$ cat config.mk
export PLATFORM = asap7
export DESIGN_NAME = dds_waveform_core
export DESIGN_NICKNAME = d
export VERILOG_FILES = /design/src/rtl/tiny_dds_pkg.sv /design/src/rtl/dds_sine_quarter_lut.sv /design/src/rtl/dds_waveform_core.sv
export SDC_FILE = /design/constraint.sdc
export NUM_CORES = 1
export LEC_CHECK = 0
export ABC_AREA = 0
export BUFFER_PORTS_ARGS = -buffer_cell BUFx2_ASAP7_75t_R
export CAP_MARGIN = 10
export CORE_MARGIN = 1.2
export CORE_UTILIZATION = 43
export CORNER = TC
export CTS_CLUSTER_DIAMETER = 5
export CTS_CLUSTER_SIZE = 8
export DETAILED_ROUTE_END_ITERATION = 10
export SKIP_LAST_GASP = 1
export SLEW_MARGIN = 20
export SYNTH_ARGS = -nofsm -noshare
export SYNTH_HDL_FRONTEND = slang
export SYNTH_HIERARCHICAL = 1
export SYNTH_MINIMUM_KEEP_SIZE = 0
export SYNTH_SLANG_ARGS = --single-unit
$ cat constraint.sdc
# times in ps, capacitances in fF
create_clock -name clk -period 1407 [get_ports clk]
set_input_delay 140.7 -clock clk [delete_from_list [all_inputs] [get_ports clk]]
set_output_delay 140.7 -clock clk [all_outputs]
set_load 2 [all_outputs]
$ cat src/rtl/tiny_dds_pkg.sv
// Shared definitions for the DDS waveform core: datapath widths, waveform
// mode encodings and the phase-dither LFSR constants (used only when the
// PHASE_DITHER_EN macro is defined).
package tiny_dds_pkg;

    localparam int ACC_W   = 28;
    localparam int PHASE_W = 12;
    localparam int OUT_W   = 8;

    typedef enum logic [1:0] {
        MODE_SINE   = 2'd0,
        MODE_TRI    = 2'd1,
        MODE_SQUARE = 2'd2,
        MODE_SAW    = 2'd3
    } mode_e;

    localparam logic [15:0] LFSR_SEED = 16'hACE1;
    localparam logic [15:0] LFSR_POLY = 16'hB400;

    // One step of the right-shifting Galois LFSR.
    function automatic logic [15:0] lfsr_step(input logic [15:0] s);
        return (s >> 1) ^ (s[0] ? LFSR_POLY : 16'h0000);
    endfunction

    // The shaped waveform is symmetric, so -128 is folded onto -127.
    function automatic logic signed [7:0] clamp_neg127(input logic signed [7:0] v);
        return (v == 8'sh80) ? -8'sd127 : v;
    endfunction

endpackage

$ cat src/rtl/dds_sine_quarter_lut.sv
// Quarter-wave sine magnitude ROM: mag = round(127*sin((i+0.5)*pi/128)).
// The half-LSB phase offset makes the mirrored quadrants line up exactly.
module dds_sine_quarter_lut (
    input  logic [5:0] addr_i,
    output logic [6:0] mag_o
);

    // Constant table decoded combinationally.
    // NOTE: a ROM has no state, so there is nothing to reset here.
    always_comb begin
        mag_o = 7'd0;
        case (addr_i)
            6'd0:  mag_o = 7'd2;   6'd1:  mag_o = 7'd5;   6'd2:  mag_o = 7'd8;   6'd3:  mag_o = 7'd11;
            6'd4:  mag_o = 7'd14;  6'd5:  mag_o = 7'd17;  6'd6:  mag_o = 7'd20;  6'd7:  mag_o = 7'd23;
            6'd8:  mag_o = 7'd26;  6'd9:  mag_o = 7'd29;  6'd10: mag_o = 7'd32;  6'd11: mag_o = 7'd35;
            6'd12: mag_o = 7'd38;  6'd13: mag_o = 7'd41;  6'd14: mag_o = 7'd44;  6'd15: mag_o = 7'd47;
            6'd16: mag_o = 7'd50;  6'd17: mag_o = 7'd53;  6'd18: mag_o = 7'd56;  6'd19: mag_o = 7'd58;
            6'd20: mag_o = 7'd61;  6'd21: mag_o = 7'd64;  6'd22: mag_o = 7'd67;  6'd23: mag_o = 7'd69;
            6'd24: mag_o = 7'd72;  6'd25: mag_o = 7'd74;  6'd26: mag_o = 7'd77;  6'd27: mag_o = 7'd79;
            6'd28: mag_o = 7'd82;  6'd29: mag_o = 7'd84;  6'd30: mag_o = 7'd86;  6'd31: mag_o = 7'd89;
            6'd32: mag_o = 7'd91;  6'd33: mag_o = 7'd93;  6'd34: mag_o = 7'd95;  6'd35: mag_o = 7'd97;
            6'd36: mag_o = 7'd99;  6'd37: mag_o = 7'd101; 6'd38: mag_o = 7'd103; 6'd39: mag_o = 7'd105;
            6'd40: mag_o = 7'd106; 6'd41: mag_o = 7'd108; 6'd42: mag_o = 7'd110; 6'd43: mag_o = 7'd111;
            6'd44: mag_o = 7'd113; 6'd45: mag_o = 7'd114; 6'd46: mag_o = 7'd115; 6'd47: mag_o = 7'd117;
            6'd48: mag_o = 7'd118; 6'd49: mag_o = 7'd119; 6'd50: mag_o = 7'd120; 6'd51: mag_o = 7'd121;
            6'd52: mag_o = 7'd122; 6'd53: mag_o = 7'd123; 6'd54: mag_o = 7'd124; 6'd55: mag_o = 7'd124;
            6'd56: mag_o = 7'd125; 6'd57: mag_o = 7'd125; 6'd58: mag_o = 7'd126; 6'd59: mag_o = 7'd126;
            6'd60: mag_o = 7'd127; 6'd61: mag_o = 7'd127; 6'd62: mag_o = 7'd127; 6'd63: mag_o = 7'd127;
            default: mag_o = 7'd0;
        endcase
    end

endmodule

$ cat src/rtl/dds_waveform_core.sv
// DDS waveform core: phase accumulator -> phase offset -> waveform shaping
// -> gain -> DC offset with saturation, producing an unsigned 8-bit DAC code.
// One pipeline register per stage, 4 clocks from accumulator to output.
// Define PHASE_DITHER_EN to add LFSR dither below the truncated phase bits.
module dds_waveform_core
    import tiny_dds_pkg::*;
(
    input  logic               clk,
    input  logic               rst,
    input  logic               enable,
    input  logic               phase_clear,
    input  logic               fsel,
    input  logic               psel,
    input  logic [ACC_W-1:0]   freq0,
    input  logic [ACC_W-1:0]   freq1,
    input  logic [PHASE_W-1:0] phase0,
    input  logic [PHASE_W-1:0] phase1,
    input  logic [1:0]         mode,
    input  logic [7:0]         gain,
    input  logic [7:0]         offset,
    output logic [OUT_W-1:0]   sample_out,
    output logic               sample_valid
);

    logic [ACC_W-1:0]   acc_q,    acc_d;
    logic [PHASE_W-1:0] phase_q,  phase_d;
    logic signed [7:0]  wave_q,   wave_d;
    logic signed [7:0]  scaled_q, scaled_d;
    logic [OUT_W-1:0]   sample_q, sample_d;
    logic [3:0]         valid_q,  valid_d;

    logic [PHASE_W-1:0] phase_src;
    logic [5:0]         lut_addr;
    logic [6:0]         lut_mag;
    logic signed [7:0]  sine_mag;
    logic [7:0]         tri_t;
    logic signed [15:0] product;
    logic signed [9:0]  sum;

    // S0: accumulator next state; clear beats enable, wrap is modulo 2^ACC_W.
    // NOTE: every always_comb output gets a default first so no latch is inferred.
    always_comb begin
        acc_d = acc_q;
        if (phase_clear) begin
            acc_d = '0;
        end else if (enable) begin
            acc_d = acc_q + (fsel ? freq1 : freq0);
        end
    end

`ifdef PHASE_DITHER_EN
    logic [15:0] lfsr_q;

    // Free-running dither source, restarted from the seed on reset.
    always_ff @(posedge clk) begin
        if (rst) lfsr_q <= LFSR_SEED;
        else     lfsr_q <= lfsr_step(lfsr_q);
    end

    assign phase_src = PHASE_W'((acc_q + {{(ACC_W-16){1'b0}}, lfsr_q}) >> (ACC_W - PHASE_W));
`else
    assign phase_src = acc_q[ACC_W-1 -: PHASE_W];
`endif

    // S1: truncated phase plus the selected phase offset, modulo 2^PHASE_W.
    assign phase_d = phase_src + (psel ? phase1 : phase0);

    // S2: quarter-wave sine lookup, mirrored in odd quadrants, negated in the lower half.
    assign lut_addr = phase_q[10] ? ~phase_q[9:4] : phase_q[9:4];
    assign sine_mag = signed'({1'b0, lut_mag});
    assign tri_t    = phase_q[11] ? ~phase_q[10:3] : phase_q[10:3];

    dds_sine_quarter_lut u_sine_lut (
        .addr_i (lut_addr),
        .mag_o  (lut_mag)
    );

    // S2: waveform shaping into a symmetric signed sample (-127..+127).
    always_comb begin
        wave_d = '0;
        case (mode_e'(mode))
            MODE_SINE:   wave_d = phase_q[11] ? -sine_mag : sine_mag;
            MODE_TRI:    wave_d = clamp_neg127({~tri_t[7], tri_t[6:0]});
            MODE_SQUARE: wave_d = phase_q[11] ? -8'sd127 : 8'sd127;
            MODE_SAW:    wave_d = clamp_neg127({~phase_q[11], phase_q[10:4]});
            default:     wave_d = '0;
        endcase
    end

    // S3: amplitude scale; arithmetic shift floors negative products.
    assign product  = 16'(wave_q) * 16'($signed({1'b0, gain}));
    assign scaled_d = 8'(product >>> 8);

    // S4: DC offset, midscale shift and saturation to the unsigned DAC range.
    assign sum      = 10'(scaled_q) + 10'($signed(offset)) + 10'sd128;
    assign sample_d = sum[9] ? 8'd0 : (sum[8] ? 8'd255 : sum[7:0]);

    // Valid marker travels alongside the first post-reset data.
    assign valid_d  = {valid_q[2:0], 1'b1};

    // Pipeline registers with synchronous reset; the output idles at midscale.
    // NOTE: sequential state uses non-blocking assignments so all stages update together.
    always_ff @(posedge clk) begin
        if (rst) begin
            acc_q    <= '0;
            phase_q  <= '0;
            wave_q   <= '0;
            scaled_q <= '0;
            sample_q <= 8'd128;
            valid_q  <= '0;
        end else begin
            acc_q    <= acc_d;
            phase_q  <= phase_d;
            wave_q   <= wave_d;
            scaled_q <= scaled_d;
            sample_q <= sample_d;
            valid_q  <= valid_d;
        end
    end

    assign sample_out   = sample_q;
    assign sample_valid = valid_q[3];

endmodule
==> results of run 1 <==
how the worst max path moves through the flow:
stage | to | slack (ps) | cells after the start
4_1_cts | acc_q[27]$_SDFFE_PP0P_ | 702 | 17
3_3_place_gp | acc_q[27]$_SDFFE_PP0P_ | 639 | 17
3_5_place_dp | acc_q[27]$_SDFFE_PP0P_ | 630 | 17
6_report | acc_q[25]$_SDFFE_PP0P_ | 697 | 17
2_1_floorplan | scaled_q[5]$_SDFF_PP0_ | 720 | 15
5_1_grt | acc_q[27]$_SDFFE_PP0P_ | 676 | 17
registers in the layout, indices dropped and copies added (netlist names):
name	count
scaled_q	8
phase_q	9
valid_q	4
sample_out	8
acc_q	28
wave_q	8
routing by layer:
layer	vias to the layer above	global-route usage [%]
M1	3590	-
M2	4810	18.4
M3	332	15.8
M4	72	2.09
M5	0	1.78
M6	0	0
M7	-	0
cell type report:
class                      instances  area, sq um
clock buffer                      10         1.36
clock inverter                     6         1.49
fill                            1518          149
inverter                         124         5.66
multi-input combinational        805         94.1
sequential                        65         19.0
tap                              124         3.62
timing repair buffer             112         8.16
logic make-up (layout without fill, tap and decap cells):
| kind of cell | after synthesis | count (layout) | synth area share (%) |
|---|---|---|---|
| xor+xnor | 105 | 105 | 13.7 |
| fa+ha+maj | 79 | 79 | 11.0 |
| flops | 65 | 65 | 15.4 |
| compound gates | 266 | 266 | 25.7 |
| simple gates | 355 | 355 | 26.1 |
| buf+inv | 174 | 252 | 8.19 |
layout by cell type, fill, tap and decap left out, types with 31 or more instances in the layout:
| cell | n |
|---|---|
| INVx1 | 114 |
| OA211x2 | 35 |
| OR3x1 | 36 |
| AND3x1 | 35 |
| AO21x1 | 44 |
| MAJx2 | 36 |
| FAx1 | 43 |
| XNOR2x2 | 74 |
| XOR2x2 | 31 |
| OA21x2 | 59 |
| NOR2x1 | 35 |
| NAND2x1 | 50 |
| BUFx2 | 112 |
| OR2x2 | 44 |
| AOI21x1 | 50 |
| DFFHQNx1 | 65 |
| AND2x2 | 119 |
power groups by stage:
stage	Clock, mW	Sequential (mW)	Combinational [mW]
after floorplan	0	0.0750	0.183
after global placement	0	0.0773	0.198
after detailed placement	0	0.0773	0.198
after CTS	0.0481	0.0749	0.199
after global routing	0.0499	0.0755	0.209
final	0.0472	0.0748	0.198
stage by stage:
stage / hold slack [ps] / cells / cell area [sq um] / worst slack (ps)
floorplan: 48.9 / 1044 / 123 / 720
global placement: 48.9 / 1230 / 131 / 639
detailed placement: 49.2 / 1230 / 131 / 630
CTS: 49.1 / 1246 / 133 / 702
global route: 50.3 / 1246 / 133 / 676
finish: 48.5 / 1246 / 133 / 697
==> impl_metrics.py, run 1 <==
metrics = {
    "outcome": {
        "run_status": "finished, final reports clean",
    },
    "critical_path": {
        "end_kind": "flip-flop",
        "max_stage_delay_ps": 90,
        "path_delay_family": "compound AO/OA/AOI/OAI gates",
        "crit_fanout": 33,
        "cp-start-kind": "input port",
        "worstPathRequired_ps": 1468,
        "cp.buffers_inverters": 3,
        "cp-startpoint": "fsel",
        "regToRegSetupSlack_ps": 730,
        "crit_arrival_ps": 771,
        "crit_type": "in2reg",
        "cp_cell_sequence": "BUFx2 > INVx2 > NAND2x1 > AO21x1 > FAx1 > FAx1 > INVx1 > AO221x1 > OA211x2 > AOI221x1 > AO211x2 > AO211x2 > AO22x1 > AO21x1 > AND3x1 > XNOR2x2 > AND2x2",
        "crit_path_top_delay_cell": "INVx2",
        "r2r_cells": 16,
        "worstReg2RegEnd": "scaled_q[7]$_SDFF_PP0_",
        "r2r_start": "wave_q[7]$_SDFF_PP0_",
    },
    "pwr": {
        "ir_worst_vdd_uv": 673,
        "p_int_mw": 0.189,
        "total_power_mw": 0.320,
        "power_density_mw_per_mm2": 2400,
        "pwr-share-clk_pct": 14.8,
        "leakage_nw": 112,
        "p_seq_share_pct": 23.4,
        "swShare_pct": 40.9,
        "switchingPower_mw": 0.131,
        "pwr-share-comb_pct": 61.8,
    },
    "floorplanning": {
        "dieArea_sq_um": 373,
        "ios": 113,
        "die_w_um": 19.3,
        "die_h_um": 19.3,
        "start_util_pct": 43.7,
        "core_sq_um": 282,
        "row_count": 62,
    },
    "detailed_routing": {
        "wl_m2_um": 983,
        "wl_m3_um": 1170,
        "avgRoutedWirePerCell_um": 1.91,
        "viasPerCell": 7.07,
        "drtIter0Drc": 196,
        "wl_m4_um": 169,
        "vias": 8804,
        "drt-pass1-iter-count": 4,
        "drc_errors": 0,
        "postRouteWirelength_um": 2380,
        "ant_nets": 0,
        "top_layer": "M5",
    },
    "final_layout": {
        "layout-drive-gt1-share_pct": 50.0,
        "fin_util_pct": 47.3,
        "nNetsFinal": 1264,
        "n_antenna_cell": 0,
        "area_growth_pct": 8.27,
    },
    "clock_network": {
        "clk_latency_ps": 66,
        "cts_setup_buffers": 0,
        "cts_tree": "done",
        "cts_resized": 0,
        "hold_buffers": 0,
        "cts-buffers-inserted": 9,
        "clkTransAtPathRegs_ps": 26,
        "root_buffer": "BUFx4",
        "htree_levels": 3,
        "cts_sinks": 65,
        "clock_path_buffers": 2,
    },
    "worst_hold_path": {
        "min_path_type": "reg2reg",
        "hold_depth": 1,
        "hp-start": "valid_q[2]$_SDFF_PP0_",
        "whs_endpoint": "valid_q[3]$_SDFF_PP0_",
    },
    "synth": {
        "syn_area_sq_um": 123,
        "ys_seq_area_share_pct": 15.4,
        "syn_area_per_cell_sq_um": 0.118,
        "synthTopCellsByCount": "119 x AND2x2, 114 x INVx1, 74 x XNOR2x2, 65 x DFFHQNx1, 59 x OA21x2",
        "synthTopCellsByArea": "DFFHQNx1 15%, XNOR2x2 9.6%, AND2x2 8.5%",
        "synth_top_area_share_pct": 15.4,
        "ys_ff_latch": 65,
        "synth_cells": 1044,
        "ys_warn_count": 33,
        "async_flop_share_pct": 0,
        "synth_flop_cell": "DFFHQNx1",
        "yosysMostFrequentCell": "AND2x2",
        "mappedNetlistNets": 1191,
        "synth_top_area_cell": "DFFHQNx1",
        "ys_types": 46,
    },
    "timing": {
        "fin_setup_tns_ps": 0,
        "maxSlewHeadroom_pct": 30.1,
        "worst_pin_slew_ps": 224,
        "finalCritPeriodShare_pct": 50.4,
        "finalSetupViolations": 0,
        "rsz0062_at_grt": "false",
        "fmax_mhz": 1410,
        "hold_violations": 0,
        "slew_viol_final": 0,
        "skew_ps": 5.46,
        "finalCriticalPeriod_ps": 710,
    },
    "global_routing": {
        "grt_pass1_wl_um": 3860,
        "grt_util_all_layers_pct": 7.85,
        "grt_start_max_net_pins": 34,
        "grt_pass1_vias": 8240,
        "grt-ovfl-total": 0,
    },
    "placement": {
        "place.gp.congestion": 0.537,
        "numPortBuffers": 112,
        "dp_hpwl_um": 1930,
    },
    "flow_run": {
        "maxCapViolations": 0,
    },
}
Note: power is estimated with default switching activity, not from simulation.
==> run 2, diff against run 1 <==
PLACE_DENSITY = 0.66   (was unset)
clock period = 600 ps   (was 1407 ps; I/O delays follow)
==> run 2 against run 1 <==
Sequential share of layout area down 0.67 points. Register-to-register slack worse by 720 ps. Final area is 5.0% higher. Utilization is 2.3 points higher. Worst setup slack lost 690 ps.
==> impl_metrics.py, run 2 (synthesized netlist as in run 1, its figures left out) <==
metrics = {
    "critical_path": {
        "end_kind": "flip-flop",
        "cp-endpoint": "scaled_q[5]$_SDFF_PP0_",
        "crit_type": "reg2reg",
        "regToRegSetupSlack_ps": 6,
        "cp-start-kind": "flip-flop",
        "r2r_start": "wave_q[4]$_SDFF_PP0_",
        "crit_fanout": 6,
        "cp-startpoint": "wave_q[4]$_SDFF_PP0_",
        "worstPathRequired_ps": 653,
        "worstReg2RegEnd": "scaled_q[5]$_SDFF_PP0_",
        "r2r_cells": 18,
        "crit_arrival_ps": 647,
    },
    "final_layout": {
        "nNetsFinal": 1337,
        "final_common_cell": "AND2x2",
        "top_register": "acc_q",
        "area_growth_pct": 13.6,
        "mostFrequentLayoutCells": "118 x AND2x2, 113 x BUFx2, 111 x INVx1",
        "largest_reg_flops": 28,
        "final_area_sq_um": 140,
        "n_antenna_cell": 0,
        "top_regs": "acc_q x28, phase_q x9",
        "layout-drive-gt1-share_pct": 53.3,
    },
    "pwr": {
        "total_power_mw": 0.796,
        "ir_worst_vdd_uv": 1800,
        "leakage_nw": 123,
        "power_density_mw_per_mm2": 5690,
    },
    "detailed_routing": {
        "avgRoutedWirePerCell_um": 1.87,
        "vias": 9254,
        "wl_m4_um": 183,
        "wl_m2_um": 996,
        "drt-pass1-iter-count": 4,
        "ant_nets": 0,
        "drtIter0Drc": 191,
        "postRouteWirelength_um": 2470,
        "viasPerCell": 7.02,
        "drc_errors": 0,
        "wl_m3_um": 1230,
    },
    "floorplanning": {
        "die_h_um": 19.3,
        "core_sq_um": 282,
        "ios": 113,
        "row_count": 62,
        "start_util_pct": 43.7,
        "die_w_um": 19.3,
        "dieArea_sq_um": 373,
    },
    "clock_network": {
        "cts_sinks": 65,
        "root_buffer": "BUFx4",
        "clkTransAtPathRegs_ps": 28,
        "cts-buffers-inserted": 9,
        "htree_levels": 3,
        "cts_tree": "done",
        "clk_latency_ps": 67,
        "clock_path_buffers": 2,
    },
    "timing": {
        "rsz0062_at_grt": "true",
        "fin_ws_ps": 5.91,
        "maxSlewHeadroom_pct": 29.2,
        "finalCritPeriodShare_pct": 99.0,
        "fmax_mhz": 1680,
        "skew_ps": 5.58,
        "hold_violations": 0,
        "finalSetupViolations": 0,
        "finalCriticalPeriod_ps": 594,
        "slew_viol_final": 0,
        "worst_pin_slew_ps": 227,
    },
    "placement": {
        "place.gp.congestion": 0.553,
        "post_dp_cell_area_sq_um": 136,
        "numPortBuffers": 112,
        "dp_hpwl_um": 2020,
        "pre_cts_ws_ps": -16.9,
    },
    "global_routing": {
        "grt_pass1_vias": 8800,
        "grt_pass1_wl_um": 3980,
        "grt-ovfl-total": 0,
        "grt_util_all_layers_pct": 8.09,
        "grt_start_max_net_pins": 31,
    },
    "worst_hold_path": {
        "min_path_type": "in2reg",
    },
    "flow_run": {
        "maxCapViolations": 0,
    },
    "outcome": {
        "run_status": "finished, final reports clean",
    },
}
==> run 2: changes by cell type in the layout (fill, tap and decap cells not counted), sizes merged <==
cell	delta
CKINVDC	-1
BUF	+73
INV	+1
==> run 2: timing repair <==
item / in CTS / in global routing
gates resized for setup: 6 / 2
setup endpoints to repair: 5 / 6
hold buffers: 1 / 0
setup buffers: 4 / 9
pin swaps: 8 / 15
hold endpoints to repair: 1 / 0
==> run 2: layout make-up <==
cell class	instances	area [sq um]
Fill cell	1480	142
Multi-Input combinational cell	805	94.2
Sequential cell	65	19.0
Timing Repair Buffer	185	14.9
Inverter	124	5.70
Tap cell	124	3.62
Clock buffer	10	1.36
Clock inverter	6	1.28
==> run 2: worst max-delay path: stages (launching register included) <==
cell and delay (ps):
DFFHQNx1 60, INVx2 19, BUFx6f 22, AND2x2 21, MAJx2 28, FAx1 48
BUFx3 25, INVx1 10, OA211x2 39, OR4x1 48, OA221x2 47, OA211x2 40
AOI211x1 22, OR5x1 31, AND4x2 42, OA211x2 31, BUFx3 18, NOR3x1 14
OAI21x1 15
==> run 2: where the power goes <==
part | internal [mW] | leakage (nW) | switching (mW) | total (mW)
combinational | 0.271 | 106 | 0.240 | 0.511
sequential | 0.157 | 14.6 | 0.0163 | 0.174
clock | 0.0505 | 2.61 | 0.0611 | 0.112
total | 0.479 | 123 | 0.317 | 0.796
==> run 2: routing by layer <==
| layer | up-vias | GRT usage (%) | part of all wire [%] |
|---|---|---|---|
| M1 | 3738 | - | - |
| M2 | 5055 | 18.4 | 40 |
| M3 | 400 | 16.6 | 50 |
| M4 | 61 | 2.16 | 7.4 |
| M5 | 0 | 2.05 | 2.6 |
| M6 | 0 | 0 | 0 |
| M7 | - | 0 | 0 |
==> run 2: worst min-delay path by stage <==
stage	from	endpoint	slack, ps	cells past startpoint
final	phase_clear	acc_q[26]$_SDFFE_PP0P_	20	3
after global routing	phase_clear	acc_q[26]$_SDFFE_PP0P_	17	3
after CTS	phase_clear	acc_q[26]$_SDFFE_PP0P_	17	3
after detailed placement	valid_q[0]$_DFF_P_	valid_q[1]$_SDFF_PP0_	49	1
after global placement	valid_q[0]$_DFF_P_	valid_q[1]$_SDFF_PP0_	49	1
after floorplan	valid_q[0]$_DFF_P_	valid_q[1]$_SDFF_PP0_	49	1
==> run 2: through the flow <==
step | setup TNS, ps | hold WS, ps | util (%) | cells
3_3_place_gp | -12.4 | 49.1 | 48.2 | 1289
2_1_floorplan | -0.658 | 48.9 | - | 1044
4_1_cts | 0 | 17.0 | 49.3 | 1310
6_report | 0 | 19.8 | 49.6 | 1319
5_1_grt | -21.1 | 17.1 | 49.6 | 1319
3_5_place_dp | -48.9 | 49.3 | 48.2 | 1289
==> run 3, diff against run 2 <==
CTS_CLUSTER_DIAMETER = 30   (was 5)
PLACE_DENSITY = 0.68   (was 0.66)
SYNTH_HIERARCHICAL = unset   (was 1)
SYNTH_MINIMUM_KEEP_SIZE = unset   (was 0)
==> run 3 against run 2 <==
The flow now finishes with violations (negative setup slack). Clock skew fell by 0.74 ps. Combinational power down 14%. Clock power hardly changed. Synthesized cell count rose by 2.0%. Routed wire length grew 1.6%. Final cell count decreased by 0.45%.
==> impl_metrics.py, run 3 <==
metrics = {
    "synth": {
        "synth_cells": 1065,
        "yosysMostFrequentCell": "AND2x2",
        "ys_warn_count": 1,
        "syn_area_sq_um": 125,
        "synth_top_area_cell": "DFFHQNx1",
        "synth_flop_cell": "DFFHQNx1",
        "syn_area_per_cell_sq_um": 0.118,
        "synthTopCellsByArea": "DFFHQNx1 15%, XNOR2x2 8.3%, AND2x2 8.2%",
        "synthTopCellsByCount": "118 x AND2x2, 113 x INVx1, 65 x DFFHQNx1, 65 x XNOR2x2, 61 x NAND2x1",
        "ys_types": 45,
        "synth_top_area_share_pct": 15.1,
        "mappedNetlistNets": 1212,
        "ys_ff_latch": 65,
        "ys_seq_area_share_pct": 15.1,
        "async_flop_share_pct": 0,
    },
    "floorplanning": {
        "die_h_um": 19.5,
        "die_w_um": 19.5,
        "start_util_pct": 44.0,
        "dieArea_sq_um": 379,
        "ios": 113,
        "row_count": 62,
        "core_sq_um": 285,
    },
    "outcome": {
        "violations": "negative setup slack",
        "run_status": "finished with violations",
    },
    "clock_network": {
        "cts-buffers-inserted": 9,
        "root_buffer": "BUFx4",
        "hold_buffers": 0,
        "clkTransAtPathRegs_ps": 26,
        "cts_tree": "done",
        "htree_levels": 3,
        "cts_sinks": 65,
        "clk_latency_ps": 65,
        "clock_path_buffers": 2,
    },
    "flow_run": {
        "maxCapViolations": 0,
    },
    "placement": {
        "numPortBuffers": 112,
        "place.gp.congestion": 0.542,
        "post_dp_cell_area_sq_um": 137,
        "dp_hpwl_um": 2030,
        "pre_cts_ws_ps": -68.8,
    },
    "detailed_routing": {
        "postRouteWirelength_um": 2510,
        "avgRoutedWirePerCell_um": 1.91,
        "vias": 9395,
        "drtIter0Drc": 216,
        "drt-pass1-iter-count": 4,
        "drc_errors": 0,
        "viasPerCell": 7.16,
        "ant_nets": 0,
    },
    "timing": {
        "slew_viol_final": 0,
        "finalCritPeriodShare_pct": 109,
        "whs_ps": 36.8,
        "skew_ps": 4.84,
        "fmax_mhz": 1520,
        "rsz0062_at_grt": "true",
        "hold_violations": 0,
        "worst_pin_slew_ps": 169,
        "fin_ws_ps": -56.8,
        "finalCriticalPeriod_ps": 657,
        "maxSlewHeadroom_pct": 47.1,
        "finalSetupViolations": 6,
    },
    "critical_path": {
        "crit_path_top_delay_cell": "DFFHQNx1",
        "cp.buffers_inverters": 4,
        "end_kind": "flip-flop",
        "cp_cell_sequence": "INVx2 > AND2x4 > FAx1 > INVx1 > AND3x1 > FAx1 > INVx1 > FAx1 > AO21x1 > OA31x2 > OR4x1 > AO221x2 > BUFx3 > AO31x2 > AO21x1 > AND2x2 > OR5x1 > OAI21x1",
        "crit_fanout": 7,
        "crit_arrival_ps": 708,
        "cp-start-kind": "flip-flop",
        "max_stage_delay_ps": 63,
        "path_common_cell": "FAx1",
        "path_delay_family": "simple AND/OR/NAND/NOR gates",
        "worstPathRequired_ps": 651,
        "crit_type": "reg2reg",
    },
    "worst_hold_path": {
        "min_path_type": "in2reg",
    },
    "global_routing": {
        "grt_start_max_net_pins": 38,
        "grt_pass1_wl_um": 4080,
        "grt_pass1_vias": 8740,
        "grt_util_all_layers_pct": 7.98,
        "grt-ovfl-total": 0,
    },
    "pwr": {
        "power_density_mw_per_mm2": 5150,
        "ir_worst_vdd_uv": 1570,
        "leakage_nw": 121,
    },
    "final_layout": {
        "final_area_sq_um": 140,
        "nNetsFinal": 1331,
        "layout-drive-gt1-share_pct": 50.4,
        "mostFrequentLayoutCells": "115 x AND2x2, 112 x BUFx2, 110 x INVx1",
        "area_growth_pct": 11.8,
        "fin_util_pct": 49.1,
        "largest_reg_flops": 28,
        "final_common_cell": "AND2x2",
        "top_register": "acc_q",
        "top_regs": "acc_q x28, phase_q x9",
        "n_antenna_cell": 0,
    },
}
[run 3: cell count changes after synthesis, moves of 7 or more]
cell,previous run,this run
OR3x1,36,21
OA21x2,59,51
NOR2x1,35,46
OR5x1,9,2
OR2x2,44,25
NAND2x1,50,61
XNOR2x2,74,65
AND3x1,35,44
BUFx2,36,58
[run 3: area by class of cell]
class,count,area [sq um]
clock inverters,5,0.525
inverters,116,5.16
well taps,124,3.62
multi-input cells,819,96.5
clock buffers,11,1.56
repair buffers,173,13.6
fillers,1495,145
flip-flops and latches,65,19.0
[run 3: what timing repair did]
| action | CTS | global route |
|---|---|---|
| endpoints found under the hold margin | 0 | 0 |
| pin swaps | 8 | 9 |
| setup endpoints to repair | 6 | 7 |
| setup buffers | 5 | 3 |
| gates resized for setup | 2 | 2 |
| cloned | 0 | 0 |
[run 3: worst paths after layout]
| path | cells after the start | end | slack, ps | from |
|---|---|---|---|---|
| worst min-delay path | 2 | scaled_q[7]$_SDFF_PP0_ | 37 | rst |
| worst max register to register | 18 | scaled_q[3]$_SDFF_PP0_ | -57 | wave_q[3]$_SDFF_PP0_ |
| worst min register to register | 1 | valid_q[2]$_SDFF_PP0_ | 46 | valid_q[1]$_SDFF_PP0_ |
| worst max-delay path | 18 | scaled_q[3]$_SDFF_PP0_ | -57 | wave_q[3]$_SDFF_PP0_ |
[run 3: stage by stage]
step / std cells / setup TNS, ps / power (mW)
finish: 1313 / -260 / 0.721
floorplan: 1065 / -70.1 / 0.545
global placement: 1291 / -288 / 0.609
CTS: 1311 / -228 / 0.722
global route: 1313 / -404 / 0.749
detailed placement: 1291 / -308 / 0.610
[run 3: report_power, final]
part | switching (mW) | internal, mW
combinational | 0.209 | 0.229
clock | 0.0548 | 0.0557
sequential | 0.0161 | 0.156
total | 0.280 | 0.441
[run 3: cells by family (layout without fill, tap and decap cells)]
group           after synthesis  after routing  synth area share [%]
simple gates                355            355                  25.9
buf+inv                     181            305                  8.09
xor+xnor                    101            101                  12.9
flops                        65             65                  15.1
compound gates              285            285                  27.2
fa+ha+maj                    78             78                  10.7
[run 3: metal layers]
metal | part of all wire (%) | global-route usage (%) | up-vias | wire [um]
M5 | 3.1 | 1.98 | 0 | 79
M6 | 0 | 0 | 0 | 0
M7 | 0 | 0 | - | 0
M3 | 49 | 16.3 | 417 | 1240
M1 | - | - | 3772 | -
M2 | 40 | 18.2 | 5133 | 1010
M4 | 7.4 | 2.20 | 73 | 187
